## config.mk

```make
export PLATFORM = ihp-sg13g2
export DESIGN_NAME = mult_seq
export DESIGN_NICKNAME = d
export VERILOG_FILES = /design/src/rtl/mult_seq.sv
export SDC_FILE = /design/constraint.sdc
export NUM_CORES = 1
export LEC_CHECK = 0
export ABC_AREA = 1
export BUFFER_PORTS_ARGS = -buffer_cell sg13g2_buf_4
export CAP_MARGIN = 20
export CORE_MARGIN = 20
export CORE_UTILIZATION = 55
export CTS_CLUSTER_DIAMETER = 60
export CTS_CLUSTER_SIZE = 7
export DETAILED_ROUTE_END_ITERATION = 8
export PLACE_DENSITY_LB_ADDON = 0.3
export SLEW_MARGIN = 20
export SYNTH_ARGS = -nofsm -noshare
export SYNTH_HDL_FRONTEND = slang
export SYNTH_SLANG_ARGS = --single-unit
```

## constraint.sdc

```tcl
create_clock -name clk -period 7.3 [get_ports clk]
set_input_delay 1.825 -clock clk [delete_from_list [all_inputs] [get_ports clk]]
set_output_delay 1.825 -clock clk [all_outputs]
set_load 0.01 [all_outputs]
```

## src/rtl/mult_seq.sv

```systemverilog
// mult_seq: iterative shift-add multiplier, one product bit per clock.
// Define MULT_SEQ_OVF_EN to add the registered ovf output.
module mult_seq #(
  parameter int WIDTH = 32
) (
  input  logic             clk,
  input  logic             rst,
  input  logic             start,
  input  logic             is_signed,
  input  logic [WIDTH-1:0] a,
  input  logic [WIDTH-1:0] b,
  output logic             busy,
  output logic             done,
  output logic [WIDTH-1:0] result,
`ifdef MULT_SEQ_OVF_EN
  output logic [WIDTH-1:0] result_hi,
  output logic             ovf
`else
  output logic [WIDTH-1:0] result_hi
`endif
);

  localparam int CW = $clog2(WIDTH);
  localparam int PW = 2 * WIDTH;

  typedef enum logic [1:0] {
    S_IDLE,
    S_RUN,
    S_FIN
  } state_e;

  state_e           state_q, state_d;
  logic [CW-1:0]    cnt_q, cnt_d;
  logic [WIDTH-1:0] mcand_q, mcand_d;
  logic [PW-1:0]    acc_q, acc_d;
  logic             neg_q, neg_d;
  logic             done_q, done_d;
  logic [WIDTH-1:0] lo_q, lo_d;
  logic [WIDTH-1:0] hi_q, hi_d;
`ifdef MULT_SEQ_OVF_EN
  logic             sgn_q, sgn_d;
  logic             ovf_q, ovf_d;
`endif

  logic             accept;
  logic [WIDTH-1:0] a_mag;
  logic [WIDTH-1:0] b_mag;
  logic [WIDTH-1:0] addend;
  logic [WIDTH:0]   sum;
  logic [PW-1:0]    prod;

  // The unit takes a new operation when idle or in its final cycle.
  assign accept = start && (state_q != S_RUN);

  // Signed operands are reduced to magnitudes; the sign is reapplied at the end.
  assign a_mag = (is_signed && a[WIDTH-1]) ? -a : a;
  assign b_mag = (is_signed && b[WIDTH-1]) ? -b : b;

  // The low half of the accumulator doubles as the shifting multiplier.
  assign addend = acc_q[0] ? mcand_q : '0;
  assign sum    = {1'b0, acc_q[PW-1:WIDTH]} + {1'b0, addend};
  assign prod   = neg_q ? -acc_q : acc_q;

  // Next-state, datapath and output-load decisions.
  always_comb begin
    state_d = state_q;
    cnt_d   = cnt_q;
    mcand_d = mcand_q;
    acc_d   = acc_q;
    neg_d   = neg_q;
    done_d  = 1'b0;
    lo_d    = lo_q;
    hi_d    = hi_q;
`ifdef MULT_SEQ_OVF_EN
    sgn_d   = sgn_q;
    ovf_d   = ovf_q;
`endif

    unique case (state_q)
      S_IDLE: begin
        if (start) state_d = S_RUN;
      end
      S_RUN: begin
        acc_d = {sum, acc_q[WIDTH-1:1]};
        cnt_d = cnt_q + 1'b1;
        if (cnt_q == CW'(WIDTH - 1)) begin
          cnt_d   = '0;
          state_d = S_FIN;
        end
      end
      S_FIN: begin
        lo_d    = prod[WIDTH-1:0];
        hi_d    = prod[PW-1:WIDTH];
        done_d  = 1'b1;
`ifdef MULT_SEQ_OVF_EN
        if (sgn_q) begin
          ovf_d = prod[PW-1:WIDTH] != {WIDTH{prod[WIDTH-1]}};
        end else begin
          ovf_d = |prod[PW-1:WIDTH];
        end
`endif
        state_d = start ? S_RUN : S_IDLE;
      end
      default: begin
        state_d = S_IDLE;
      end
    endcase

    if (accept) begin
      mcand_d = a_mag;
      acc_d   = {{WIDTH{1'b0}}, b_mag};
      neg_d   = is_signed & (a[WIDTH-1] ^ b[WIDTH-1]);
      cnt_d   = '0;
`ifdef MULT_SEQ_OVF_EN
      sgn_d   = is_signed;
`endif
    end
  end

  // State and datapath registers, cleared by synchronous reset.
  always_ff @(posedge clk) begin
    if (rst) begin
      state_q <= S_IDLE;
      cnt_q   <= '0;
      mcand_q <= '0;
      acc_q   <= '0;
      neg_q   <= 1'b0;
      done_q  <= 1'b0;
      lo_q    <= '0;
      hi_q    <= '0;
`ifdef MULT_SEQ_OVF_EN
      sgn_q   <= 1'b0;
      ovf_q   <= 1'b0;
`endif
    end else begin
      state_q <= state_d;
      cnt_q   <= cnt_d;
      mcand_q <= mcand_d;
      acc_q   <= acc_d;
      neg_q   <= neg_d;
      done_q  <= done_d;
      lo_q    <= lo_d;
      hi_q    <= hi_d;
`ifdef MULT_SEQ_OVF_EN
      sgn_q   <= sgn_d;
      ovf_q   <= ovf_d;
`endif
    end
  end

  assign busy      = (state_q != S_IDLE);
  assign done      = done_q;
  assign result    = lo_q;
  assign result_hi = hi_q;
`ifdef MULT_SEQ_OVF_EN
  assign ovf       = ovf_q;
`endif

endmodule

```

# Yosys cells after proc, flatten, opt, wreduce, memory -nomap -nowiden
# Cells that the tools add are included.
# W data, S select, Z words.
# word_totals
wordCells	42
mem_count	0
out_inout_bits	66
latch_bits	0
rom_bits	0
ramBits	0
ff_bits	169
input_bits	68
# op_classes
bitwise	2
shift	0
div	0
eq_ne	6
multipliers	0
order_cmp	0
n_addsub	5
muxes	12
reduce_logical	8
# ops
cell	n
$mux W32	5
$mux W64	1
$neg A32 Y32	2
$neg A64 Y64	1
$add A32 B32 Y33	1
$pmux W2 S3	1
$add A5 B1 Y5 const B	1
$eq A5 B5 Y1 const B	1
$mux W5	1
$mux W2	2
$ne A2 B2 Y1 const B	2
$reduce_bool A2 Y1	2
$logic_and A1 B1 Y1	3
$eq A2 B1 Y1 const B	1
$eq A2 B2 Y1 const B	1
$logic_not A2 Y1	1
$mux W1	2
$ne A2 B1 Y1 const B	1
$reduce_and A2 Y1	1
$reduce_or A2 Y1	1
$and A1 B1 Y1	1
$xor A1 B1 Y1	1

# Longest topological paths before layout
# Gate-level depths: netlist (run 1).
# depth
depth_word	4
ltp_mapped	34
ltp_nobuf	33

# Least setup slack after synthesis (run 1)
# No wires, ideal clock.
# synth_timing
path_kind	input to register
start	in a[0]
end	reg mcand_q[31]
cell_stages	28
setup_slack_ns	3.048
arrival_ns	4.123
setup_time_ns	0.129
n_path_buf	0
required_time_ns	7.171
cell_sequence	inv_1 nand3b_1 nand2b_1 nor4_1 nand3b_1 nor2_1 inv_1 nor3_2 nand2b_1 nor2_1 inv_1 nor2_1 inv_1 nor3_2 nand3b_1 nor2_1 inv_1 nor2_1 inv_1 nor3_2 nand2b_1 nor2_1 nand2b_1 nor2_1 nand3b_1 o21ai_1 nand3_1 o21ai_1
# synth_between
elab_chain_cells	2
# synth_rtl
item	line	rtl
start, declared	10	input logic [WIDTH-1:0] a,
$neg A32 Y32	56	assign a_mag = (is_signed && a[WIDTH-1]) ? -a : a;
$mux W32	56	
end signal, assigned	138	mcand_q <= mcand_d;
end, declared	34	logic [WIDTH-1:0] mcand_q, mcand_d;
# Every way passes these cells.
# A chain may end at the register's enable or synchronous reset.

# Worst setup path in the final report (run 1)
# Ends and elaborated chain as after synthesis.

==> results of run 1 <==
[cell usage after synthesis, types with 2 or more instances]
cell type and count:
a221oi_1 3, nor2b_1 12, nand2_2 7, xor2_1 31
nand2b_1 30, o21ai_1 120, a21oi_2 3, buf_16 2
xnor2_1 104, and3_1 5, dfrbpq_1 169, buf_1 79
nand3_1 45, nand4_1 7, nor2_2 11, inv_1 149
and2_1 3, nand3b_1 8, nand2_1 226, a22oi_1 93
nor2_1 114, a21oi_1 151, nor4_1 4, nor3_1 33
nor3_2 8
[layout make-up]
class | count | area (sq um)
multi-input cells | 1021 | 9750
tie cells | 169 | 1230
inverters | 152 | 847
clock inverters | 9 | 49.0
repair buffers | 233 | 2660
fillers | 1715 | 10500
clock buffers | 49 | 1500
flip-flops and latches | 169 | 8280
[worst min-delay path: cells and delay by family, from the launching register on]
kind | cells | cell delay (ns)
AO/OA/AOI/OAI | 1 | 0.04
flip-flops | 1 | 0.18
AND/OR/NAND/NOR | 1 | 0.04
[metrics by stage]
step                      hold slack, ns  instances  setup slack (ns)
after floorplan                    0.268       1594              3.05
after global placement             0.293       1744              2.56
after detailed placement           0.299       1744              2.39
after CTS                          0.308       1802              2.75
after global routing               0.320       1802              2.28
final                              0.296       1802              2.72
[power groups by stage]
| stage | Combinational [uW] | Clock (uW) | Sequential [uW] |
|---|---|---|---|
| 2_1_floorplan | 172 | 0 | 1340 |
| 3_3_place_gp | 231 | 0 | 1340 |
| 3_5_place_dp | 237 | 0 | 1350 |
| 4_1_cts | 239 | 967 | 1340 |
| 5_1_grt | 270 | 1010 | 1340 |
| 6_report | 242 | 958 | 1340 |
[sequential cells by signal, summed over array words and instances (netlist names)]
signal	cells
cnt_q	5
state_q	2
mcand_q	32
done	1
neg_q	1
acc_q	64
result_hi	32
result	32
[final timing paths]
kind                         to  depth (start not counted)
hold / removal       mcand_q[1]                          2
setup reg to reg  result_hi[31]                         27
hold reg to reg      mcand_q[1]                          2
setup / recovery    mcand_q[31]                         29
[cells by family after synthesis]
group | share of synthesized area
buffers and inverters | 0.0784
AND/OR/NAND/NOR | 0.216
XOR/XNOR | 0.100
other | 0.000371
flip-flops | 0.423
AO/OA/AOI/OAI | 0.182
[layer usage]
layer   global-route usage  part of all wire  vias up
Metal1                   -                 -     5412
Metal5                   0            0.0012        -
Metal2               0.263              0.52     4517
Metal4                   0             0.040        6
Metal3               0.162              0.44      295
==> metrics.md, run 1 <==
| Metric | Value |
|---|---|
| Number of port buffers | 133 |
| Clk buf depth | 3 |
| Synth area leader | dfrbpq_1 |
| Number of DRC markers in iteration 0 | 604 |
| Avg Synthesized Cell Area | 13.7 sq um |
| Total Power | 2540 uW |
| Die Wd | 229 microns |
| CP Launch Point | a[0] |
| Logic pwr share | 0.096 |
| Fin area | 0.0243 sq mm |
| ANT nets after route | 0 |
| R2r startpoint | acc_q[1] |
| PostCTS Resize Cnt | 0 |
| Placed instance area | 0.0228 sq mm |
| Sw Ratio | 0.188 |
| Ant. Diodes | 0 |
| Reg2Reg Setup Slack | 3.53 ns |
| Min Tclk post-route | 4.58 ns |
| Ratio of cells with drive above 1 in the final layout | 0.120 |
| # setup viols final | 0 |
| Overflow after GRT | 0 |
| Nets | 1863 |
| Cts hold-fix bufs | 0 |
| Metal3 routed WL | 17.8 mm |
| Slew Viols, Final | 0 |
| Crit start category | input port |
| Well tap count | 0 |
| CTS tree | built |
| Synth cell types | 34 |
| Max_slew headroom | 0.802 |
| Critical path buffer and inverter count | 7 |
| # DRC | 0 |
| Commonest non-fill, non-tap cells in the layout | nand2_1 (226), dfrbpq_1 (169), tiehi (169), inv_1 (158), a21oi_1 (151) |
| HPWL after detailed placement | 32.8 mm |
| P_sw | 478 uW |
| Failing checks | max-fanout violations |
| Max stage delay on crit path | 0.26 ns |
| WL/cell | 22.6 microns |
| CP max stage cell | nor4_1 |
| Clk network pwr share | 0.378 |
| Netlist Area Pre-Place | 0.0196 sq mm |
| Crit share post-route | 0.627 |
| Commonest non-fill, non-tap cell in the layout | nand2_1 |
| First-pass GRT wire length | 64.0 mm |
| Sequential power share | 0.527 |
| Outcome | finished with violations |
| DIE AREA | 0.0523 sq mm |
| GP Congestion | 0.510 |
| Antenna violations before repair | 0 |
| Area contributors post-synth | dfrbpq_1 (42%), nand2_1 (8.4%), xnor2_1 (7.7%) |
| Top_reg_cell synth | dfrbpq_1 |
| Clock latency on the worst-skew pair | 0.37 ns |
| Critical path class | input port to flip-flop |
| Root buffer cell | buf_8 |
| Setup TNS | 0 ns |
| Area Overhead vs Synth | 24.2% |
| Total track usage | 0.103 |
| Sequential area share after synthesis | 0.423 |
| Vias after detailed routing | 10230 |
| RSZ-0062 raised after global routing | no |
| Row cnt | 49 |
| Hold Crit Start | mcand_q[1] |
| Reg clk slew, reported paths | 0.03 ns |
| Worst endpoint required time | 7.54 ns |
| Worst path most repeated cell | nor2_1 |
| P_int | 2060 uW |
| Setup Skew | 0.00806 ns |
| Drt total wl | 40.7 mm |
| Worst Tran Pin Value | 0.496 ns |
| Kind of cell adding the most delay to the critical path | simple AND/OR/NAND/NOR gates |
| Core Area | 0.0349 sq mm |
| Max-Cap Viols | 0 |
| Max-fanout violation count | 1 |
| Die Span Y | 229 microns |
| Setup crit end kind | flip-flop |
| Synth warn | 1 |
| CTS sink cnt | 169 |
| CTS Buf Count | 49 |
| Vias in the first global route | 10102 |
| Largest net degree at the start of global routing | 17 |
| CTS H-tree lvls | 5 |
| Core Util, Final | 0.698 |
| Yosys reg bits | 169 |
| Cells after Synth | 1426 |
| Critical Path AT | 4.82 ns |
| Peak supply drop | 2.53 mV |
| Metal2 WL | 21.3 mm |
| Power per cell area | 104 mW/mm^2 |
| Hold Crit Class | flip-flop to flip-flop |
| TritonRoute pass-1 iters | 5 |
| Vias/cell | 5.68 |
| Final hold vios | 0 |
| Initial Util | 0.562 |
| Crit Path Max Fanout | 4 |
| Postcts setup bufs | 0 |
| Metal4 routed WL | 1.65 mm |
| Share of the synthesized area in the top cell type | 0.423 |
| # IOs | 134 |
| Leak pwr | 0.806 uW |
| Fmax | 218 MHz |
No activity file was read; power rests on OpenSTA's default activity.
==> inputs of run 2 (changes only) <==
--- a/config.mk
+++ b/config.mk
@@ -5,7 +5,7 @@
 export SDC_FILE = /design/constraint.sdc
 export NUM_CORES = 1
 export LEC_CHECK = 0
-export ABC_AREA = 1
+export ABC_AREA = 0
 export BUFFER_PORTS_ARGS = -buffer_cell sg13g2_buf_4
 export CAP_MARGIN = 20
 export CORE_MARGIN = 20
==> constraint.sdc (replaced) <==
create_clock -name clk -period 3.97 [get_ports clk]
set_input_delay 0.9925 -clock clk [delete_from_list [all_inputs] [get_ports clk]]
set_output_delay 0.9925 -clock clk [all_outputs]
set_load 0.01 [all_outputs]
==> run 2 against run 1 <==
Net effect: the flow still finishes with violations (max-fanout violations); hold slack better by 0.00052 ns; clock skew is 0.012 ns higher; global-route usage is 0.69 points higher; sequential share of layout area is 3.8 points lower.
==> metrics.md, run 2 <==
| Metric | Value |
|---|---|
| Critical Path AT | 3.28 ns (-1.54 ns) |
| Worst Tran Pin Value | 0.400 ns (-0.0958 ns) |
| # setup viols final | 0 (unchanged) |
| Setup TNS | 0 ns (unchanged) |
| Worst Hold End | result_hi[18] |
| CTS Buf Count | 49 (unchanged) |
| Core Area | 0.0413 sq mm (+18%) |
| R2r startpoint | acc_q[0] |
| Die Span Y | 246 microns (+7.6%) |
| PostCTS Resize Cnt | 0 (unchanged) |
| Cells after Synth | 1821 (+28%) |
| Row cnt | 53 (+8.2%) |
| Reg2Reg Setup Slack | 0.94 ns (-2.59 ns) |
| Leak pwr | 1.02 uW (+26%) |
| Largest net degree at the start of global routing | 17 (unchanged) |
| Commonest non-fill, non-tap cells in the layout | nor2_1 (328), nand2_1 (172), dfrbpq_1 (169), tiehi (169), a21oi_1 (152) |
| DIE AREA | 0.0606 sq mm (+16%) |
| Ratio of cells with drive above 1 in the final layout | 0.0916 (-0.0283) |
| CTS sink cnt | 169 (unchanged) |
| Crit Path Max Fanout | 4 (unchanged) |
| Netlist Area Pre-Place | 0.0234 sq mm (+19%) |
| # DRC | 0 (unchanged) |
| Reg with most FFs | acc_q |
| # IOs | 134 (unchanged) |
| Root buffer cell | buf_8 |
| Worst flop-to-flop path endpoint | result_hi[31] |
| Sequential area share after synthesis | 0.354 (-0.0687) |
| Vias/cell | 5.95 (+4.8%) |
| Power per cell area | 173 mW/mm^2 (+66%) |
| Max-fanout violation count | 1 (unchanged) |
| Outcome | finished with violations |
| Peak supply drop | 5.36 mV (+110%) |
| Well tap count | 0 (unchanged) |
| Commonest non-fill, non-tap cell in the layout | nor2_1 |
| Total track usage | 0.110 (+0.00694) |
| Max_slew headroom | 0.840 (+0.0382) |
| Number of port buffers | 133 (unchanged) |
| Setup Skew | 0.0200 ns (+0.0119 ns) |
| Total Power | 4750 uW (+87%) |
| Ant. Diodes | 0 (unchanged) |
| Hold Crit Class | flip-flop to flip-flop |
| Crit share post-route | 0.769 |
| Fmax | 328 MHz |
| Synth cell types | 35 (+2.9%) |
| WL/cell | 24.5 microns (+8.3%) |
| Crit start category | input port |
| CTS tree | built |
| Vias after detailed routing | 12479 (+22%) |
| Final hold vios | 0 (unchanged) |
| HPWL after detailed placement | 41.1 mm (+25%) |
| Placed cells | 2039 (+17%) |
| Slew Viols, Final | 0 (unchanged) |
| Overflow after GRT | 0 (unchanged) |
| GP Congestion | 0.544 (+6.8%) |
| Min Tclk post-route | 3.05 ns |
| Largest register FFs | 64 (unchanged) |
| Max-Cap Viols | 0 (unchanged) |
| Yosys reg bits | 169 (unchanged) |
| CP Launch Point | b[1] |
| Synth area leader | dfrbpq_1 |
| Post-Layout Cell Count | 2097 (+16%) |
| Cts hold-fix bufs | 0 (unchanged) |
| ANT nets after route | 0 (unchanged) |
| Area Overhead vs Synth | 17.2% |
| Synth top cells by count | nor2_1 (328), buf_1 (221), nand2_1 (172), dfrbpq_1 (169), a21oi_1 (152) |
| Clock latency on the worst-skew pair | 0.38 ns (about the same) |
| CTS H-tree lvls | 5 (unchanged) |
| Share of the synthesized area in the top cell type | 0.354 (-0.0687) |
| Nets | 2158 (+16%) |
| Die Wd | 246 microns (+7.6%) |
| TritonRoute pass-1 iters | 7 (+2) |
| Postcts setup bufs | 0 (unchanged) |
| Number of DRC markers in iteration 0 | 639 (+5.8%) |
| Top_reg_cell synth | dfrbpq_1 |
| Area contributors post-synth | dfrbpq_1 (35%), nor2_1 (10%), xnor2_1 (7.8%) |
| Reg clk slew, reported paths | 0.03 ns (about the same) |
| Vias in the first global route | 12457 (+23%) |
| First-pass GRT wire length | 80.3 mm (+26%) |
| Most common cell in the netlist | nor2_1 |
| RSZ-0062 raised after global routing | no |
| Critical path class | input port to flip-flop |
| Avg Synthesized Cell Area | 12.8 sq um (-6.5%) |
| Hold Crit Depth | 2 (unchanged) |
| Setup crit end kind | flip-flop |
| Worst endpoint required time | 4.20 ns (-3.34 ns) |
| Synth warn | 1 (unchanged) |
| Drt total wl | 51.3 mm (+26%) |
| Antenna violations before repair | 0 (unchanged) |
| Hold Crit Start | result_hi[18] |
| Core Util, Final | 0.664 (-0.0339) |
| Clk buf depth | 3 (unchanged) |
| Failing checks | max-fanout violations |
| Initial Util | 0.566 (+0.00468) |
| Reg2Reg Depth | 12 (-56%) |
## run 2: how the worst max path moves through the flow
stage	end	slack, ns	depth (start not counted)
6_report	acc_q[31]	0.92	12
5_1_grt	result_hi[31]	0.67	12
4_1_cts	acc_q[31]	0.94	12
3_5_place_dp	acc_q[31]	0.54	12
3_3_place_gp	acc_q[30]	0.63	14
2_1_floorplan	mcand_q[31]	0.83	17
## run 2: critical path: stages
cell and delay, ns:
buf_4 0.07, or4_1 0.26, nor4_2 0.21, nand4_1 0.26, nor4_1 0.32, nand3b_1 0.22
or3_1 0.19, nor4_1 0.21, nand3_1 0.17, o21ai_1 0.12, nand3_1 0.10, a221oi_1 0.15
## run 2: logic make-up (layout without fill, tap and decap cells)
logic type / count (synthesis) / after routing / share of synthesized area
multiplexers: 1 / 1 / 0.000777
buffers and inverters: 295 / 403 / 0.0901
AND/OR/NAND/NOR: 841 / 841 / 0.305
other: 1 / 169 / 0.000311
XOR/XNOR: 178 / 178 / 0.111
flip-flops: 169 / 169 / 0.354
AO/OA/AOI/OAI: 336 / 336 / 0.139
## run 2: final cells by class
class                      instances  area (sq um)
timing repair buffer             281          3000
inverter                          64           348
sequential                       169          8280
clock inverter                     9          49.0
tie                              169          1230
clock buffer                      49          1500
multi-input combinational       1356         13000
fill                            2102         13900
## run 2: power by group
| part | internal (uW) | switching [uW] |
|---|---|---|
| clock network | 1200 | 595 |
| registers | 2390 | 70.4 |
| logic | 194 | 299 |
## run 2: layer usage
layer / wire [microns] / GRT usage / part of all wire / vias to the layer above
Metal1: - / - / - / 6494
Metal2: 23800 / 0.245 / 0.46 / 5618
Metal3: 25700 / 0.198 / 0.50 / 363
Metal4: 1690 / 0.00214 / 0.033 / 4
Metal5: 68 / 0.000452 / 0.0013 / -
## run 2: per-stage QoR
step	hold slack (ns)	area [sq um]	worst slack [ns]
finish	0.297	27400	0.918
global route	0.306	27400	0.668
CTS	0.298	27400	0.936
detailed placement	0.290	25800	0.543
global placement	0.288	25800	0.625
floorplan	0.281	24600	0.827
==> inputs of run 3 (changes only) <==
==> constraint.sdc (replaced) <==
create_clock -name clk -period 2.9 [get_ports clk]
set_input_delay 0.725 -clock clk [delete_from_list [all_inputs] [get_ports clk]]
set_output_delay 0.725 -clock clk [all_outputs]
set_load 0.01 [all_outputs]
==> run 3 against run 2 <==
Net effect: the flow still finishes with violations (max-fanout violations); combinational power increased by 39%; flip-flop and latch count unchanged; total power increased by 37%; setup slack got worse by 0.80 ns; register-to-register slack got worse by 0.82 ns; clock power increased by 36%; clock skew decreased by 0.012 ns; critical path depth increased by 4; sequential power increased by 37%; routed wire length increased by 2.4%; die area unchanged; largest cell class unchanged; largest power group unchanged.
==> metrics.md, run 3 (same netlist as run 2, synthesis figures left out) <==
| Metric | Value |
|---|---|
| Outcome | finished with violations |
| Failing checks | max-fanout violations |
| Crit Path Max Fanout | 8 (+4) |
| Vias/cell | 5.87 (-1.3%) |
| Worst endpoint required time | 3.12 ns (-1.08 ns) |
| Min Tclk post-route | 2.78 ns |
| Crit start category | flip-flop |
| Antenna violations before repair | 0 (unchanged) |
| Worst path most repeated cell | buf_1 |
| Initial Util | 0.566 (unchanged) |
| Ant. Diodes | 0 (unchanged) |
| Max stage delay on crit path | 0.27 ns (-0.05 ns) |
| Setup crit end kind | flip-flop |
| Reg2Reg Depth | 16 (+4) |
| Worst flop-to-flop path endpoint | acc_q[60] |
| Reg with most FFs | acc_q |
| Total track usage | 0.114 (+0.00358) |
| Critical path class | flip-flop to flip-flop |
| Worst Setup Slack, final | 0.123 ns (-0.796 ns) |
| GP Congestion | 0.562 (+3.2%) |
| CTS sink cnt | 169 (unchanged) |
| Die Wd | 246 microns (unchanged) |
| Max-fanout violation count | 1 (unchanged) |
| Worst Tran Pin Value | 0.457 ns (+0.0567 ns) |
| Reg clk slew, reported paths | 0.03 ns (about the same) |
| Slew Viols, Final | 0 (unchanged) |
| Core Area | 0.0413 sq mm (unchanged) |
| CTS Buf Count | 49 (unchanged) |
| TritonRoute pass-1 iters | 7 (unchanged) |
| Ratio of cells with drive above 1 in the final layout | 0.0935 (+0.00199) |
| CTS H-tree lvls | 5 (unchanged) |
| Critical path buffer and inverter count | 4 (+3) |
| Fmax | 360 MHz |
| Kind of cell adding the most delay to the critical path | compound AO/OA/AOI/OAI gates |
| Vias after detailed routing | 12560 (+0.65%) |
| Critical Path AT | 2.99 ns (-0.29 ns) |
| Nets | 2199 (+1.9%) |
| Vias in the first global route | 12796 (+2.7%) |
| # DRC | 0 (unchanged) |
| CTS tree | built |
| Final hold slack | 0.287 ns (-0.00997 ns) |
| Number of DRC markers in iteration 0 | 825 (+29%) |
| # IOs | 134 (unchanged) |
| Post-Layout Cell Count | 2138 (+2.0%) |
| Die Span Y | 246 microns (unchanged) |
| Power per cell area | 234 mW/mm^2 (+35%) |
| Cell Chain, Critical Path | buf_1 -> buf_1 -> buf_1 -> inv_2 -> nor2_1 -> a221oi_1 -> nand2b_1 -> a21o_1 -> a221oi_1 -> a21oi_1 -> nor4_1 -> o21ai_1 -> nor4_1 -> nor3_1 -> and4_1 -> nor3_1 |
| Reg2Reg Setup Slack | 0.12 ns (-0.82 ns) |
| Area Overhead vs Synth | 18.6% |
| CP max stage cell | a221oi_1 |
| WL/cell | 24.6 microns (+0.39%) |
| Placed cells | 2077 (+1.9%) |
| Crit share post-route | 0.958 |
| Largest register FFs | 64 (unchanged) |
| Row cnt | 53 (unchanged) |
| HPWL after detailed placement | 42.2 mm (+2.4%) |
| Capture point of the worst path | acc_q[60] |
| Crit path depth | 16 (+4) |
| RSZ-0062 raised after global routing | yes |
| DIE AREA | 0.0606 sq mm (unchanged) |
| First-pass GRT wire length | 83.1 mm (+3.5%) |
| Drt total wl | 52.6 mm (+2.4%) |
| Max-Cap Viols | 0 (unchanged) |
| Clock latency on the worst-skew pair | 0.37 ns (about the same) |
| Well tap count | 0 (unchanged) |
| Number of port buffers | 133 (unchanged) |
| Post-Place Worst Slack | -0.0286 ns (-0.571 ns) |
| R2r startpoint | acc_q[0] |
| # setup viols final | 0 (unchanged) |
| Hold Crit Class | flip-flop to flip-flop |
| Commonest non-fill, non-tap cells in the layout | nor2_1 (328), buf_1 (184), nand2_1 (172), dfrbpq_1 (169), tiehi (169) |
| CP Launch Point | acc_q[0] |
| Setup Skew | 0.00773 ns (-0.0123 ns) |
| Max_slew headroom | 0.818 (-0.0226) |
| Clk buf depth | 3 (unchanged) |
| Root buffer cell | buf_8 |
| Overflow after GRT | 0 (unchanged) |
| Core Util, Final | 0.672 (+0.00792) |
| Largest net degree at the start of global routing | 17 (unchanged) |
| ANT nets after route | 0 (unchanged) |
| Leak pwr | 0.994 uW (-2.3%) |
| Final hold vios | 0 (unchanged) |
| Peak supply drop | 6.40 mV (+20%) |
| Commonest non-fill, non-tap cell in the layout | nor2_1 |
run 3: cell count changes in the layout (fill, tap and decap cells not counted), sizes merged:
| cell | delta |
|---|---|
| buf | +41 |
run 3: routing by layer:
metal   vias up  wire length [microns]  GRT usage
Metal5        -                    160    0.00141
Metal4       15                   1610   0.000572
Metal3      324                  25900      0.201
Metal2     5652                  24900      0.258
Metal1     6569                      -          -
run 3: through the flow:
step	power [uW]	cell area, sq um	setup TNS, ns
detailed placement	4050	26100	-0.0286
floorplan	3850	24600	0
CTS	6490	27700	0
finish	6490	27700	0
global placement	4030	26100	0
global route	6710	27700	-0.0367
run 3: worst reg2reg max path, delay by kind of cell, from the launching register on:
family	cells	stage delay [ns]
AO/OA/AOI/OAI	5	0.92
buffers and inverters	4	0.56
flip-flops	1	0.22
AND/OR/NAND/NOR	7	0.91
run 3: final cells by class:
class / instances / area [sq um]
Clock buffer: 49 / 1500
Clock inverter: 9 / 49.0
Fill cell: 2118 / 13500
Inverter: 64 / 350
Multi-Input combinational cell: 1356 / 13000
Sequential cell: 169 / 8280
Tie cell: 169 / 1230
Timing Repair Buffer: 322 / 3310
run 3: where the power goes:
| part | internal, uW | switching [uW] |
|---|---|---|
| sequential | 3270 | 94.5 |
| clock | 1650 | 799 |
| combinational | 269 | 415 |
| total | 5180 | 1310 |
run 3: what timing repair did:
item / in CTS / in global routing
setup buffers: 0 / 3
endpoints found under the hold margin: 0 / 0
setup endpoints to repair: 0 / 16
resized for setup: 0 / 6
hold buffers: 0 / 0
run 3: how the worst min path moves through the flow:
stage,startpoint,endpoint,slack [ns],depth (start not counted)
6_report,result_hi[31],result_hi[31],0.29,2
5_1_grt,result_hi[31],result_hi[31],0.30,2
4_1_cts,result_hi[31],result_hi[31],0.29,2
3_5_place_dp,result_hi[31],result_hi[31],0.28,2
3_3_place_gp,result_hi[31],result_hi[31],0.29,2
2_1_floorplan,mcand_q[31],mcand_q[31],0.28,2
